<file path="src/rtl/adc_sched_pkg.sv">
// Shared state encoding and default timing constants for the ADC pair read scheduler.
package adc_sched_pkg;

  typedef enum logic [2:0] {
    IDLE       = 3'd0,
    RST_ASSERT = 3'd1,
    RST_WAIT   = 3'd2,
    RUN        = 3'd3,
    FAULT      = 3'd4
  } sched_state_t;

  localparam int CNT_W           = 8;
  localparam int DEF_RST_CYCLES  = 8;
  localparam int DEF_WAIT_CYCLES = 32;
  localparam int DEF_SKEW_LIMIT  = 16;

endpackage

</file>
<file path="src/rtl/sched_down_counter.sv">
// 8-bit phase/run-length counter: load, step down (or up when 'up' is set), zero flag.
module sched_down_counter
  import adc_sched_pkg::*;
(
  input  logic             alg_clk,
  input  logic             alg_rst_n,
  input  logic             load,
  input  logic [CNT_W-1:0] load_val,
  input  logic             step,
  input  logic             up,
  output logic [CNT_W-1:0] count,
  output logic             zero
);

  always_ff @(posedge alg_clk) begin
    if (!alg_rst_n) begin
      count <= '0;
    end else if (load) begin
      count <= load_val;
    end else if (step) begin
      count <= up ? count + 8'd1 : count - 8'd1;
    end
  end

  assign zero = (count == '0);

endmodule

</file>
<file path="src/rtl/adc_pair_read_scheduler.sv">
// Read-side sequencer for the A/B ADC CDC FIFO pair: resets and settles the FIFOs,
// then issues lock-step paired reads and flags skew or overflow.
module adc_pair_read_scheduler
  import adc_sched_pkg::*;
#(
  parameter int DW          = 16,
  parameter int RST_CYCLES  = DEF_RST_CYCLES,
  parameter int WAIT_CYCLES = DEF_WAIT_CYCLES,
  parameter int SKEW_LIMIT  = DEF_SKEW_LIMIT
) (
  input  logic          alg_clk,
  input  logic          alg_rst_n,
  input  logic          enable,
  input  logic          empty_a,
  input  logic          empty_b,
  input  logic          full_a,
  input  logic          full_b,
  input  logic [DW-1:0] dout_a,
  input  logic [DW-1:0] dout_b,
  output logic          fifo_rst,
  output logic          rd_en_a,
  output logic          rd_en_b,
  output logic [DW-1:0] pair_a,
  output logic [DW-1:0] pair_b,
  output logic          pair_valid,
  output logic          skew_err,
  output logic          ovf_err,
  output logic          busy,
  output logic [31:0]   pair_cnt
);

  localparam logic [CNT_W-1:0] RST_LOAD  = CNT_W'(RST_CYCLES - 1);
  localparam logic [CNT_W-1:0] WAIT_LOAD = CNT_W'(WAIT_CYCLES - 1);
  localparam logic [CNT_W-1:0] SKEW_LAST = CNT_W'(SKEW_LIMIT - 1);

  sched_state_t     state;
  logic             rd_pend;
  logic             phase_load, phase_step, phase_zero;
  logic [CNT_W-1:0] phase_val;
  logic [CNT_W-1:0] phase_cnt_unused;
  logic             skew_load, skew_step, skew_zero_unused;
  logic [CNT_W-1:0] skew_cnt;
  logic             skew_mis, skew_hit, ovf_hit, rd_go;

  // Phase counter is preloaded with N-1 so each phase lasts exactly N cycles.
  always_comb begin
    phase_load = 1'b0;
    phase_val  = '0;
    phase_step = 1'b0;
    case (state)
      IDLE: begin
        phase_load = enable;
        phase_val  = RST_LOAD;
      end
      RST_ASSERT: begin
        phase_load = phase_zero;
        phase_val  = WAIT_LOAD;
        phase_step = !phase_zero;
      end
      RST_WAIT: phase_step = !phase_zero;
      default: ;
    endcase
  end

  assign skew_mis  = empty_a ^ empty_b;
  assign skew_load = (state != RUN) || !skew_mis;
  assign skew_step = (state == RUN) && skew_mis;
  assign skew_hit  = skew_step && (skew_cnt == SKEW_LAST);
  assign ovf_hit   = (state == RUN) && (full_a || full_b);
  assign rd_go     = !empty_a && !empty_b && !rd_en_a;

  sched_down_counter u_phase_cnt (
    .alg_clk  (alg_clk),
    .alg_rst_n(alg_rst_n),
    .load     (phase_load),
    .load_val (phase_val),
    .step     (phase_step),
    .up       (1'b0),
    .count    (phase_cnt_unused),
    .zero     (phase_zero)
  );

  sched_down_counter u_skew_cnt (
    .alg_clk  (alg_clk),
    .alg_rst_n(alg_rst_n),
    .load     (skew_load),
    .load_val ('0),
    .step     (skew_step),
    .up       (1'b1),
    .count    (skew_cnt),
    .zero     (skew_zero_unused)
  );

  // The read pipeline runs independently of state so an issued read always lands.
  always_ff @(posedge alg_clk) begin
    if (!alg_rst_n) begin
      state      <= IDLE;
      fifo_rst   <= 1'b0;
      rd_en_a    <= 1'b0;
      rd_en_b    <= 1'b0;
      rd_pend    <= 1'b0;
      pair_a     <= '0;
      pair_b     <= '0;
      pair_valid <= 1'b0;
      skew_err   <= 1'b0;
      ovf_err    <= 1'b0;
      busy       <= 1'b0;
      pair_cnt   <= '0;
    end else begin
      rd_en_a    <= 1'b0;
      rd_en_b    <= 1'b0;
      pair_valid <= 1'b0;
      rd_pend    <= rd_en_a;
      if (rd_pend) begin
        pair_a     <= dout_a;
        pair_b     <= dout_b;
        pair_valid <= 1'b1;
        pair_cnt   <= pair_cnt + 32'd1;
      end
      case (state)
        IDLE: if (enable) begin
          state    <= RST_ASSERT;
          fifo_rst <= 1'b1;
          busy     <= 1'b1;
          skew_err <= 1'b0;
          ovf_err  <= 1'b0;
          pair_cnt <= '0;
        end
        RST_ASSERT: if (!enable) begin
          state    <= IDLE;
          fifo_rst <= 1'b0;
          busy     <= 1'b0;
        end else if (phase_zero) begin
          state    <= RST_WAIT;
          fifo_rst <= 1'b0;
        end
        RST_WAIT: if (!enable) begin
          state <= IDLE;
          busy  <= 1'b0;
        end else if (phase_zero) begin
          state <= RUN;
        end
        RUN: if (skew_hit || ovf_hit) begin
          state    <= FAULT;
          busy     <= 1'b0;
          skew_err <= skew_err | skew_hit;
          ovf_err  <= ovf_err | ovf_hit;
        end else if (!enable) begin
          if (!rd_en_a && !rd_pend) begin
            state <= IDLE;
            busy  <= 1'b0;
          end
        end else if (rd_go) begin
          rd_en_a <= 1'b1;
          rd_en_b <= 1'b1;
        end
        FAULT: if (!enable) state <= IDLE;
        default: begin
          state <= IDLE;
          busy  <= 1'b0;
        end
      endcase
    end
  end

endmodule

</file>
<file path="config.mk">
export PLATFORM = asap7
export DESIGN_NAME = adc_pair_read_scheduler
export DESIGN_NICKNAME = d
export VERILOG_FILES = /design/src/rtl/adc_sched_pkg.sv /design/src/rtl/sched_down_counter.sv /design/src/rtl/adc_pair_read_scheduler.sv
export SDC_FILE = /design/constraint.sdc
export NUM_CORES = 1
export LEC_CHECK = 0
export BUFFER_PORTS_ARGS = -buffer_cell BUFx2_ASAP7_75t_R
export CAP_MARGIN = 10
export CORE_ASPECT_RATIO = 0.8
export CORE_MARGIN = 1.2
export CORE_UTILIZATION = 59
export CORNER = BC
export DETAILED_ROUTE_END_ITERATION = 8
export PLACE_DENSITY_LB_ADDON = 0.3
export SYNTH_ARGS = -nofsm -noshare
export SYNTH_HDL_FRONTEND = slang
export SYNTH_SLANG_ARGS = --single-unit
export TNS_END_PERCENT = 30
</file>
<file path="constraint.sdc">
# times in ps, capacitances in fF
create_clock -name alg_clk -period 440 [get_ports alg_clk]
set_input_delay 22 -clock alg_clk [delete_from_list [all_inputs] [get_ports alg_clk]]
set_output_delay 22 -clock alg_clk [all_outputs]
set_load 1 [all_outputs]
</file>
==> results of run 1 <==
[flip-flops by register name, indices dropped and copies added (netlist names)]
name               cells
state                  3
u_phase_cnt.count      8
ovf_err                1
pair_b                16
pair_a                16
pair_cnt              32
u_skew_cnt.count       8
rd_pend                1
pair_valid             1
skew_err               1
fifo_rst               1
busy                   1
rd_en_b                1
[logic make-up after synthesis]
group	Yosys count
AND/OR/NAND/NOR	175
buffers and inverters	104
flip-flops	90
AO/OA/AOI/OAI	79
XOR/XNOR	12
[stage by stage]
stage,hold WS [ps],power (mW)
5_1_grt,2.45,0.624
4_1_cts,2.34,0.612
6_report,4.06,0.611
3_3_place_gp,36.5,0.426
2_1_floorplan,35.3,0.415
3_5_place_dp,36.6,0.427
[layer usage]
metal  share of wire, %  vias to the layer above
M7                    0                        -
M6                    0                        0
M5                  5.2                        0
M4                   10                       74
M3                   44                      241
M2                   40                     2163
M1                    -                     1703
[placed cells by master, fill, tap and decap left out, drive strengths merged, types with 7 or more instances in the layout]
cell,Yosys,routed
NAND2,27,27
OAI21,11,11
BUF,24,123
OA21,8,8
AND3,39,39
OR4,11,11
DFFHQN,90,90
INV,80,83
OA211,40,40
AO21,10,10
AND2,20,20
OR2,43,43
XNOR2,7,7
OR3,18,18
[how the worst max path moves through the flow]
stage / to / cells after the start / from
after floorplan: pair_cnt[29] / 8 / rd_pend
after global placement: pair_cnt[29] / 6 / pair_cnt[0]
after detailed placement: pair_cnt[29] / 6 / pair_cnt[0]
after CTS: pair_cnt[29] / 6 / pair_cnt[0]
after global routing: pair_cnt[30] / 6 / pair_cnt[0]
final: pair_cnt[30] / 6 / pair_cnt[0]
[worst register-to-register path: stages, from the launching register on]
cell and delay [ps]:
DFFHQNx1 47, OR4x2 43, OR3x1 42, OR3x1 50, OR5x1 44, NAND2x1 10
AND3x1 19
[area by class of cell]
type / instances / area [µm²] / area share (%)
multi-input cells: 266 / 26.7 / 39.1
repair buffers: 111 / 8.12 / 11.9
clock buffers: 12 / 1.50 / 2.20
clock inverters: 3 / 0.262 / 0.385
inverters: 80 / 3.50 / 5.13
flip-flops and latches: 90 / 26.2 / 38.5
well taps: 64 / 1.87 / 2.74
[power by group through the flow]
stage          logic (mW)  clock network (mW)  registers, mW
2_1_floorplan      0.0780                   0          0.337
3_3_place_gp       0.0860                   0          0.340
3_5_place_dp       0.0871                   0          0.340
4_1_cts            0.0875               0.197          0.328
5_1_grt            0.0915               0.204          0.328
6_report           0.0877               0.195          0.328
==> summary.md, run 1 <==
| Metric | Value |
|---|---|
| WL M2 | 435 µm |
| Seq/Total Area, Yosys | 44.9% |
| Synth Area per Inst | 0.127 µm² |
| Combinational Power Share | 14.4% |
| Synth Warn # | 1 |
| Hpwl dp | 791 µm |
| Leakage Power | between 40 and 50 nW |
| WHS Endpoint | rd_en_b |
| WL M3 | ~480 µm |
| Async S/R FF share, synth | 0% |
| Syn Std Cell Area | 58.4 µm² |
| Area Growth Syn to Fin | 16.8% |
| Max-slew headroom | 62.5% |
| Core Region | about 96 µm² |
| Port bufs | 109 |
| XOR/XNOR Fraction of Synth Area | 3.32% |
| Dpl ws | ~180 ps |
| Slew Viols, Final | 0 |
| Post-synthesis compound-gate area fraction | 15.3% |
| R2r worst-path depth | 6 |
| Area leader, netlist | DFFHQNx1 |
| Switching part of the total | 25.9% |
| Area after DPL | 66.4 µm² |
| Top Ports | 110 |
| Largest net degree at the start of global routing | between 50 and 60 |
| Global routing usage on M4 | around 3.0% |
| Root Buffer | BUFx4 |
| Minimum clock period | 263 ps |
| Vias | 4181 |
| Max cap viols | 0 |
| Largest cells by area after synthesis | DFFHQNx1 (45%), OA211x2 (8.0%), OR2x2 (6.4%) |
| Area of the die | approximately 150 µm² |
| Int Power | 453 µW |
| RSZ-0062 raised after global routing | no |
| Setup TNS | 0 ps |
| Most used routing layer | M2 |
| Die Ht | 11.3 µm |
| Worst Path Max Fanout | 10 |
| Final core utilization | 71.3% |
| CTS resizes | 0 |
| # diodes | 0 |
| Initial cell density of the core | 61.1% |
| Post-layout worst setup margin | about 180 ps |
| Clock share of power | roughly a third |
| Crit end category | flip-flop |
| Total Nets Final | 597 |
| CTS Hold Bufs | 0 |
| Top-count cell post-synth | DFFHQNx1 |
| CTS clk-pin slew, worst paths | 21 ps |
| WHS Path Cells | 4 |
| First-pass GRT wire length | 1.73 mm |
| Clock latency at the later pin of the worst-skew pair | between 40 and 50 ps |
| Switch Pwr | around 160 µW |
| Final GP Congestion | ~0.53 |
| Worst hold path class | input port to flip-flop |
| Yosys cell types | 27 |
| CTS Buf Count | 9 |
| Wire per inst | 1.73 µm |
| Number of H-tree levels | 3 |
| F_max | 3810 MHz |
| FP Rows | 32 |
| Top cell by count, worst path | OR3x1 |
| Area share of the largest cell type after synthesis | 44.9% |
| Yosys reg bits | 90 |
| Inst Count DP | between 600 and 700 |
| GRT Total Usage | 8.58% |
| Ys flop type | DFFHQNx1 |
| Synth cell count leaders | DFFHQNx1 (90), INVx1 (80), OR2x2 (43), OA211x2 (40), AND3x1 (38) |
| Drt total wl | 1.08 mm |
| Final instance area | 68.2 µm² |
| Status | completed |
| Measured slew at the worst slew-check pin | 120 ps |
| Initial DRC count | 111 |
| Largest family of logic cells by synthesized area | simple AND/OR/NAND/NOR gates |
| Die width | between 10 and 15 µm |
| Syn nets | 499 |
| CP arrival | 302 ps |
| Bufs on Longest Clock Path | 2 |
| CTS tree | done |
| DRC | 0 |
| M4 wire length | 111 µm |
| Vias per inst | 6.68 |
| CTS sink cnt | 90 |
| GR Layer Usage M2 | 20.4% |
| CP max-delay cell | OR3x1 |
| Critical-path cell list | OR4x2 -> OR3x1 -> OR3x1 -> OR5x1 -> NAND2x1 -> AND3x1 |
| Grt M3 use | between 10% and 20% |
| Post-synthesis simple-gate area fraction | 27.1% |
| Area share of fa/ha/maj cells after synthesis | 0% |
| Grt ovf | 0 |
| # setup viols final | 0 |
| Postcts setup bufs | 0 |
| FF-to-FF End | pair_cnt[30] |
| Worst setup SP type | flip-flop |
| Layout Cells excl Fill | 626 |
| Filler Cells Inserted | roughly 500 |
| Top cell family by delay on the critical path | simple AND/OR/NAND/NOR gates |
| Reg2reg setup slack | 177 ps |
| Buf/Inv on CP | 0 |
| Hold Startpoint | empty_b |
| Slowest stage delay, CP | 48 ps |
| Drt pass-1 iters | 3 |
| Number of global-route vias before repair | slightly below 4k |
| Register share of total power | 53.7% |
| Period utilization | 59.7% |
| WP data required | between 400 and 500 ps |
| Post-route ant nets | 0 |
| Skew final | 3.36 ps |
| Mapped Cells | 460 |
| Critical path type | flip-flop to flip-flop |
| VDD IR max | 3.85 mV |
| Fin. Hold Viols | 0 |
| Proportion of layout cells with a drive suffix above 1 | 44.5% |
| Reg2Reg Launch Point | pair_cnt[0] |
| Cell Pwr Density | 8960 nW/µm² |
Note: power is estimated with default switching activity, not from simulation.
==> run 2, diff against run 1 <==
CORE_UTILIZATION = 49   (was 59)
clock period = 220 ps   (was 440 ps; I/O delays follow)
==> run 2 against run 1 <==
Worst hold slack improved by 0.15 ps. Die area rose by 16%. Register-to-register slack got worse by 180 ps. Combinational power rose by 130%. Wire length rose by 12%. Maximum frequency rose by 21%. Via count rose by 9.2%.
==> summary.md, run 2 (synthesis gave the netlist of run 1 again) <==
| Metric | Value |
|---|---|
| Drt pass-1 iters | 3 |
| Wire per inst | 1.69 µm |
| Biggest register | pair_cnt |
| Cell Pwr Density | 18800 nW/µm² |
| Hpwl dp | 870 µm |
| Switch Pwr | 332 µW |
| Minimum clock period | 218 ps |
| Clock share of power | 40.0% |
| Area after DPL | 69.7 µm² |
| Int Power | 1.10 mW |
| Commonest non-fill, non-tap cell in the layout | BUFx2 |
| Reg2Reg Launch Point | pair_cnt[2] |
| Final instance area | 76.1 µm² |
| Proportion of layout cells with a drive suffix above 1 | between 50% and 60% |
| Vias | approximately 4.6k |
| Filler Cells Inserted | between 500 and 600 |
| Top sig layer | M5 |
| Initial cell density of the core | roughly half |
| WHS Endpoint | rd_en_b |
| VDD IR max | 6.23 mV |
| # diodes | 0 |
| Status | completed |
| Drt total wl | 1.21 mm |
| Vias per inst | 6.40 |
| WP data required | 260 ps |
| R2r worst-path depth | 8 |
| F_max | approximately 4600 MHz |
| Reg2reg setup slack | 2 ps |
| Initial DRC count | 101 |
| CTS clk-pin slew, worst paths | 22 ps |
| Measured slew at the worst slew-check pin | 78.2 ps |
| Flip-flop count of the largest register after layout | 32 |
| Critical path type | flip-flop to flip-flop |
| Area Growth Syn to Fin | 30.4% |
| Max cap viols | 0 |
| Area of the die | 178 µm² |
| Fin. Hold Viols | 0 |
| Post-route ant nets | 0 |
| Number of H-tree levels | 3 |
| Crit end category | flip-flop |
| WL M3 | between 500 and 600 µm |
| Biggest regs | pair_cnt: 32 flops, pair_a: 16 flops, pair_b: 16 flops |
| CP arrival | around 260 ps |
| Final GP Congestion | 0.542 |
| # setup viols final | 0 |
| GRT Total Usage | 8.32% |
| Skew final | 3.46 ps |
| DRC | 0 |
| Number of global-route vias before repair | 4255 |
| Root Buffer | BUFx4 |
| Leakage Power | 54.4 nW |
| Worst setup SP type | flip-flop |
| Post-layout worst setup margin | 2.08 ps |
| Core Region | 115 µm² |
| CTS Buf Count | 9 |
| Total Nets Final | 677 |
| First-pass GRT wire length | 1.96 mm |
| Bufs on Longest Clock Path | 2 |
| Max-slew headroom | 75.6% |
| Grt ovf | 0 |
| CTS tree | done |
| M4 wire length | about 130 µm |
| Die Ht | about 12 µm |
| Top Ports | 110 |
| Clock latency at the later pin of the worst-skew pair | 48 ps |
| Hold Startpoint | empty_b |
| Worst Path Max Fanout | 5 |
| Slew Viols, Final | 0 |
| Largest net degree at the start of global routing | 40 |
| Period utilization | between 90 and 100% |
| FF-to-FF End | pair_cnt[13] |
| Most frequent cells in the layout | BUFx2 (150), DFFHQNx1 (90), INVx1 (80) |
| Die width | 14.6 µm |
| WL M2 | 490 µm |
| Switching part of the total | 23.2% |
| Port bufs | around 110 |
| Combinational Power Share | 14.4% |
| Dpl ws | -0.287 ps |
| Worst hold path class | input port to flip-flop |
| Register share of total power | 45.6% |
| WHS Path Cells | 5 |
| FP Rows | 35 |
| CTS sink cnt | 90 |
| WHS | ~4.2 ps |
==> run 2: layer usage <==
layer | track usage (%) | up-vias
M7 | 0 | -
M1 | - | 1865
M4 | 3.26 | 67
M2 | 19.5 | 2374
M5 | 2.39 | 0
M6 | 0 | 0
M3 | 15.6 | 259
==> run 2: critical path: stages (launching register included) <==
cell	delay, ps
DFFHQNx1	41
OR4x2	34
OR3x2	30
BUFx3	17
BUFx3	15
OR3x1	26
OR2x2	21
NAND2x1	8
AND3x1	18
==> run 2: what timing repair did <==
action | 4_1_cts | 5_1_grt
endpoints found under the setup margin | 0 | 5
hold buffers | 40 | 0
setup buffers | 0 | 4
hold endpoints to repair | 45 | 0
gates resized for setup | 0 | 2
==> run 2: cell type report <==
type	count	area, µm²	area share, %
clock buffers	15	2.77	3.64
repair buffers	191	14.5	19.1
well taps	70	2.04	2.68
multi-input cells	266	26.7	35.1
clock inverters	1	0.321	0.421
flip-flops and latches	90	26.2	34.5
inverters	80	3.50	4.60
==> run 2: power by group through the flow <==
stage	sequential, mW	clock [mW]	combinational [mW]
final	0.652	0.571	0.206
after global routing	0.653	0.596	0.217
after CTS	0.652	0.577	0.207
after detailed placement	0.678	0	0.190
after global placement	0.677	0	0.189
after floorplan	0.673	0	0.156
==> run 2: worst max path at each step <==
stage	start	to	slack, ps	cells after the start
6_report	pair_cnt[2]	pair_cnt[13]	2	8
5_1_grt	pair_cnt[2]	pair_cnt[13]	-1	8
4_1_cts	pair_cnt[4]	pair_cnt[22]	0.2	6
3_5_place_dp	pair_cnt[4]	pair_cnt[13]	-0.3	8
3_3_place_gp	pair_cnt[6]	pair_cnt[13]	3	8
2_1_floorplan	rd_pend	pair_cnt[30]	-24	9
==> run 2: stage by stage <==
stage	TNS, ps	utilization [%]	power [mW]	instances
after floorplan	-100	-	0.829	460
after global routing	-2.27	66.3	1.47	713
after CTS	0	66.0	1.44	709
final	0	66.3	1.43	713
after detailed placement	-0.287	60.7	0.868	653
after global placement	0	60.7	0.866	653
==> run 3, diff against run 2 <==
--- a/config.mk
+++ b/config.mk
@@ -9,5 +9,7 @@
 export CAP_MARGIN = 10
+export CELL_PAD_IN_SITES_DETAIL_PLACEMENT = 0
+export CELL_PAD_IN_SITES_GLOBAL_PLACEMENT = 1
 export CORE_ASPECT_RATIO = 0.8
 export CORE_MARGIN = 1.2
-export CORE_UTILIZATION = 49
+export CORE_UTILIZATION = 42
 export CORNER = BC
==> constraint.sdc (replaced) <==
# times in ps, capacitances in fF
create_clock -name alg_clk -period 210 [get_ports alg_clk]
set_input_delay 31.5 -clock alg_clk [delete_from_list [all_inputs] [get_ports alg_clk]]
set_output_delay 31.5 -clock alg_clk [all_outputs]
set_load 1 [all_outputs]
==> run 3 against run 2 <==
Global-route usage decreased by 1.0 points. Highest routed layer unchanged. Design area decreased by 3.3%. Non-clock buffer count decreased by 28. Final cell count decreased by 3.1%. Critical path type unchanged. Worst hold slack improved by 5.2 ps.
==> summary.md, run 3 (synthesis gave the netlist of run 1 again) <==
| Metric | Value |
|---|---|
| Die width | 15.6 µm |
| Max-slew headroom | 77.5% |
| Number of H-tree levels | 3 |
| Root Buffer | BUFx4 |
| FF-to-FF End | pair_cnt[30] |
| WP data required | about 250 ps |
| Commonest non-fill, non-tap cell in the layout | BUFx2 |
| Final core utilization | 54.7% |
| Initial cell density of the core | 43.4% |
| Total Nets Final | 649 |
| Hpwl dp | around 900 µm |
| Critical path type | flip-flop to flip-flop |
| Skew final | 2.86 ps |
| Worst setup SP type | flip-flop |
| Slew Viols, Final | 0 |
| Hold Startpoint | alg_rst_n |
| CTS clk-pin slew, worst paths | 19 ps |
| WHS Path Cells | 2 |
| Die Ht | 12.9 µm |
| Measured slew at the worst slew-check pin | 72.1 ps |
| R2r worst-path depth | 7 |
| Period utilization | between 90 and 100% |
| Layout Cells excl Fill | 691 |
| First-pass GRT wire length | 1.91 mm |
| Flip-flop count of the largest register after layout | 32 |
| DRC | 0 |
| Status | completed |
| Grt M3 use | 13.2% |
| Cell Pwr Density | 18500 nW/µm² |
| Bufs on Longest Clock Path | 2 |
| Inst Count DP | 669 |
| CP arrival | 249 ps |
| Proportion of layout cells with a drive suffix above 1 | between 40% and 50% |
| Largest net degree at the start of global routing | 42 |
| Final GP Congestion | 0.520 |
| Global routing usage on M4 | 3.09% |
| Drt pass-1 iters | 4 |
| Worst hold path class | input port to flip-flop |
| Grt ovf | 0 |
| Reg2reg setup slack | 2 ps |
| Port bufs | around 110 |
| Vias | 4345 |
| Clock latency at the later pin of the worst-skew pair | 48 ps |
| Area of the die | between 200 and 250 µm² |
| VDD IR max | 5.39 mV |
| GR Layer Usage M2 | 17.6% |
| CTS sink cnt | 90 |
| FP Rows | 38 |
| Fin. Hold Viols | 0 |
| Reg2Reg Launch Point | pair_cnt[2] |
| F_max | 4800 MHz |
| GRT Total Usage | 7.30% |
| Biggest register | pair_cnt |
| CTS tree | done |
| Max cap viols | 0 |
| Power Total | 1.36 mW |
| Core Region | between 100 and 150 µm² |
| RSZ-0062 raised after global routing | yes |
| Worst Path Max Fanout | 5 |
| CTS Hold Bufs | 0 |
| Most frequent cells in the layout | BUFx2 (109), DFFHQNx1 (90), INVx1 (80) |
| CTS Buf Count | 9 |
| Top Ports | 110 |
| Most used routing layer | M2 |
| Minimum clock period | 208 ps |
| Drt total wl | 1.18 mm |
| WHS | 9.45 ps |
| WHS Endpoint | pair_cnt[0] |
| Post-layout worst setup margin | 1.75 ps |
| Area Growth Syn to Fin | 26.0% |
| Crit end category | flip-flop |
| Leakage Power | between 50 and 60 nW |
| Dpl ws | -7.92 ps |
| # setup viols final | 0 |
| Vias per inst | 6.29 |
| Wire per inst | approximately 1.7 µm |
| Biggest regs | pair_cnt: 32 flops, pair_a: 16 flops, pair_b: 16 flops |
| Initial DRC count | 75 |
| Number of global-route vias before repair | 4176 |
| Post-route ant nets | 0 |
| # diodes | 0 |
run 3: layout make-up:
cell class | count | area, µm²
Timing Repair Buffer | 163 | 12.8
Clock inverter | 2 | 0.146
Tap cell | 76 | 2.22
Inverter | 80 | 3.50
Multi-Input combinational cell | 266 | 26.7
Fill cell | 721 | 61.0
Clock buffer | 14 | 1.97
Sequential cell | 90 | 26.2
run 3: through the flow:
step	setup TNS [ps]	area (µm²)
6_report	0	73.6
5_1_grt	-7.42	73.6
4_1_cts	-0.415	73.4
3_5_place_dp	-8.80	70.9
3_3_place_gp	-5.62	70.9
2_1_floorplan	-208	58.4
run 3: worst max-delay path by stage:
| stage | start | endpoint | slack (ps) | depth (start not counted) |
|---|---|---|---|---|
| 2_1_floorplan | rd_pend | pair_cnt[30] | -34 | 9 |
| 3_3_place_gp | pair_cnt[5] | pair_cnt[30] | -5 | 7 |
| 3_5_place_dp | pair_cnt[2] | pair_cnt[30] | -8 | 7 |
| 4_1_cts | pair_cnt[2] | pair_cnt[30] | -0.4 | 7 |
| 5_1_grt | pair_cnt[2] | pair_cnt[30] | -4 | 7 |
| 6_report | pair_cnt[2] | pair_cnt[30] | 2 | 7 |
run 3: layer usage:
metal / vias up / wire, µm
M5: 0 / 45
M7: - / 0
M3: 219 / 517
M2: 2252 / 514
M4: 66 / 104
M6: 0 / 0
M1: 1808 / -
run 3: critical path, stage by stage (launching register included):
cell and delay (ps):
DFFHQNx1 40, OR4x2 34, OR3x1 25, OR3x1 24, BUFx6f 15, OR5x1 32, NAND2x1 10, AND3x1 19
run 3: what timing repair did:
item / CTS / global route
pin swaps: 4 / 6
gates resized for setup: 0 / 0
setup buffers: 4 / 2
setup endpoints to repair: 1 / 6
run 3: power by group:
part	switching [mW]	leakage, nW	internal (mW)
Sequential	0.0133	14.8	0.668
Combinational	0.102	37.0	0.114
Clock	0.218	1.78	0.247
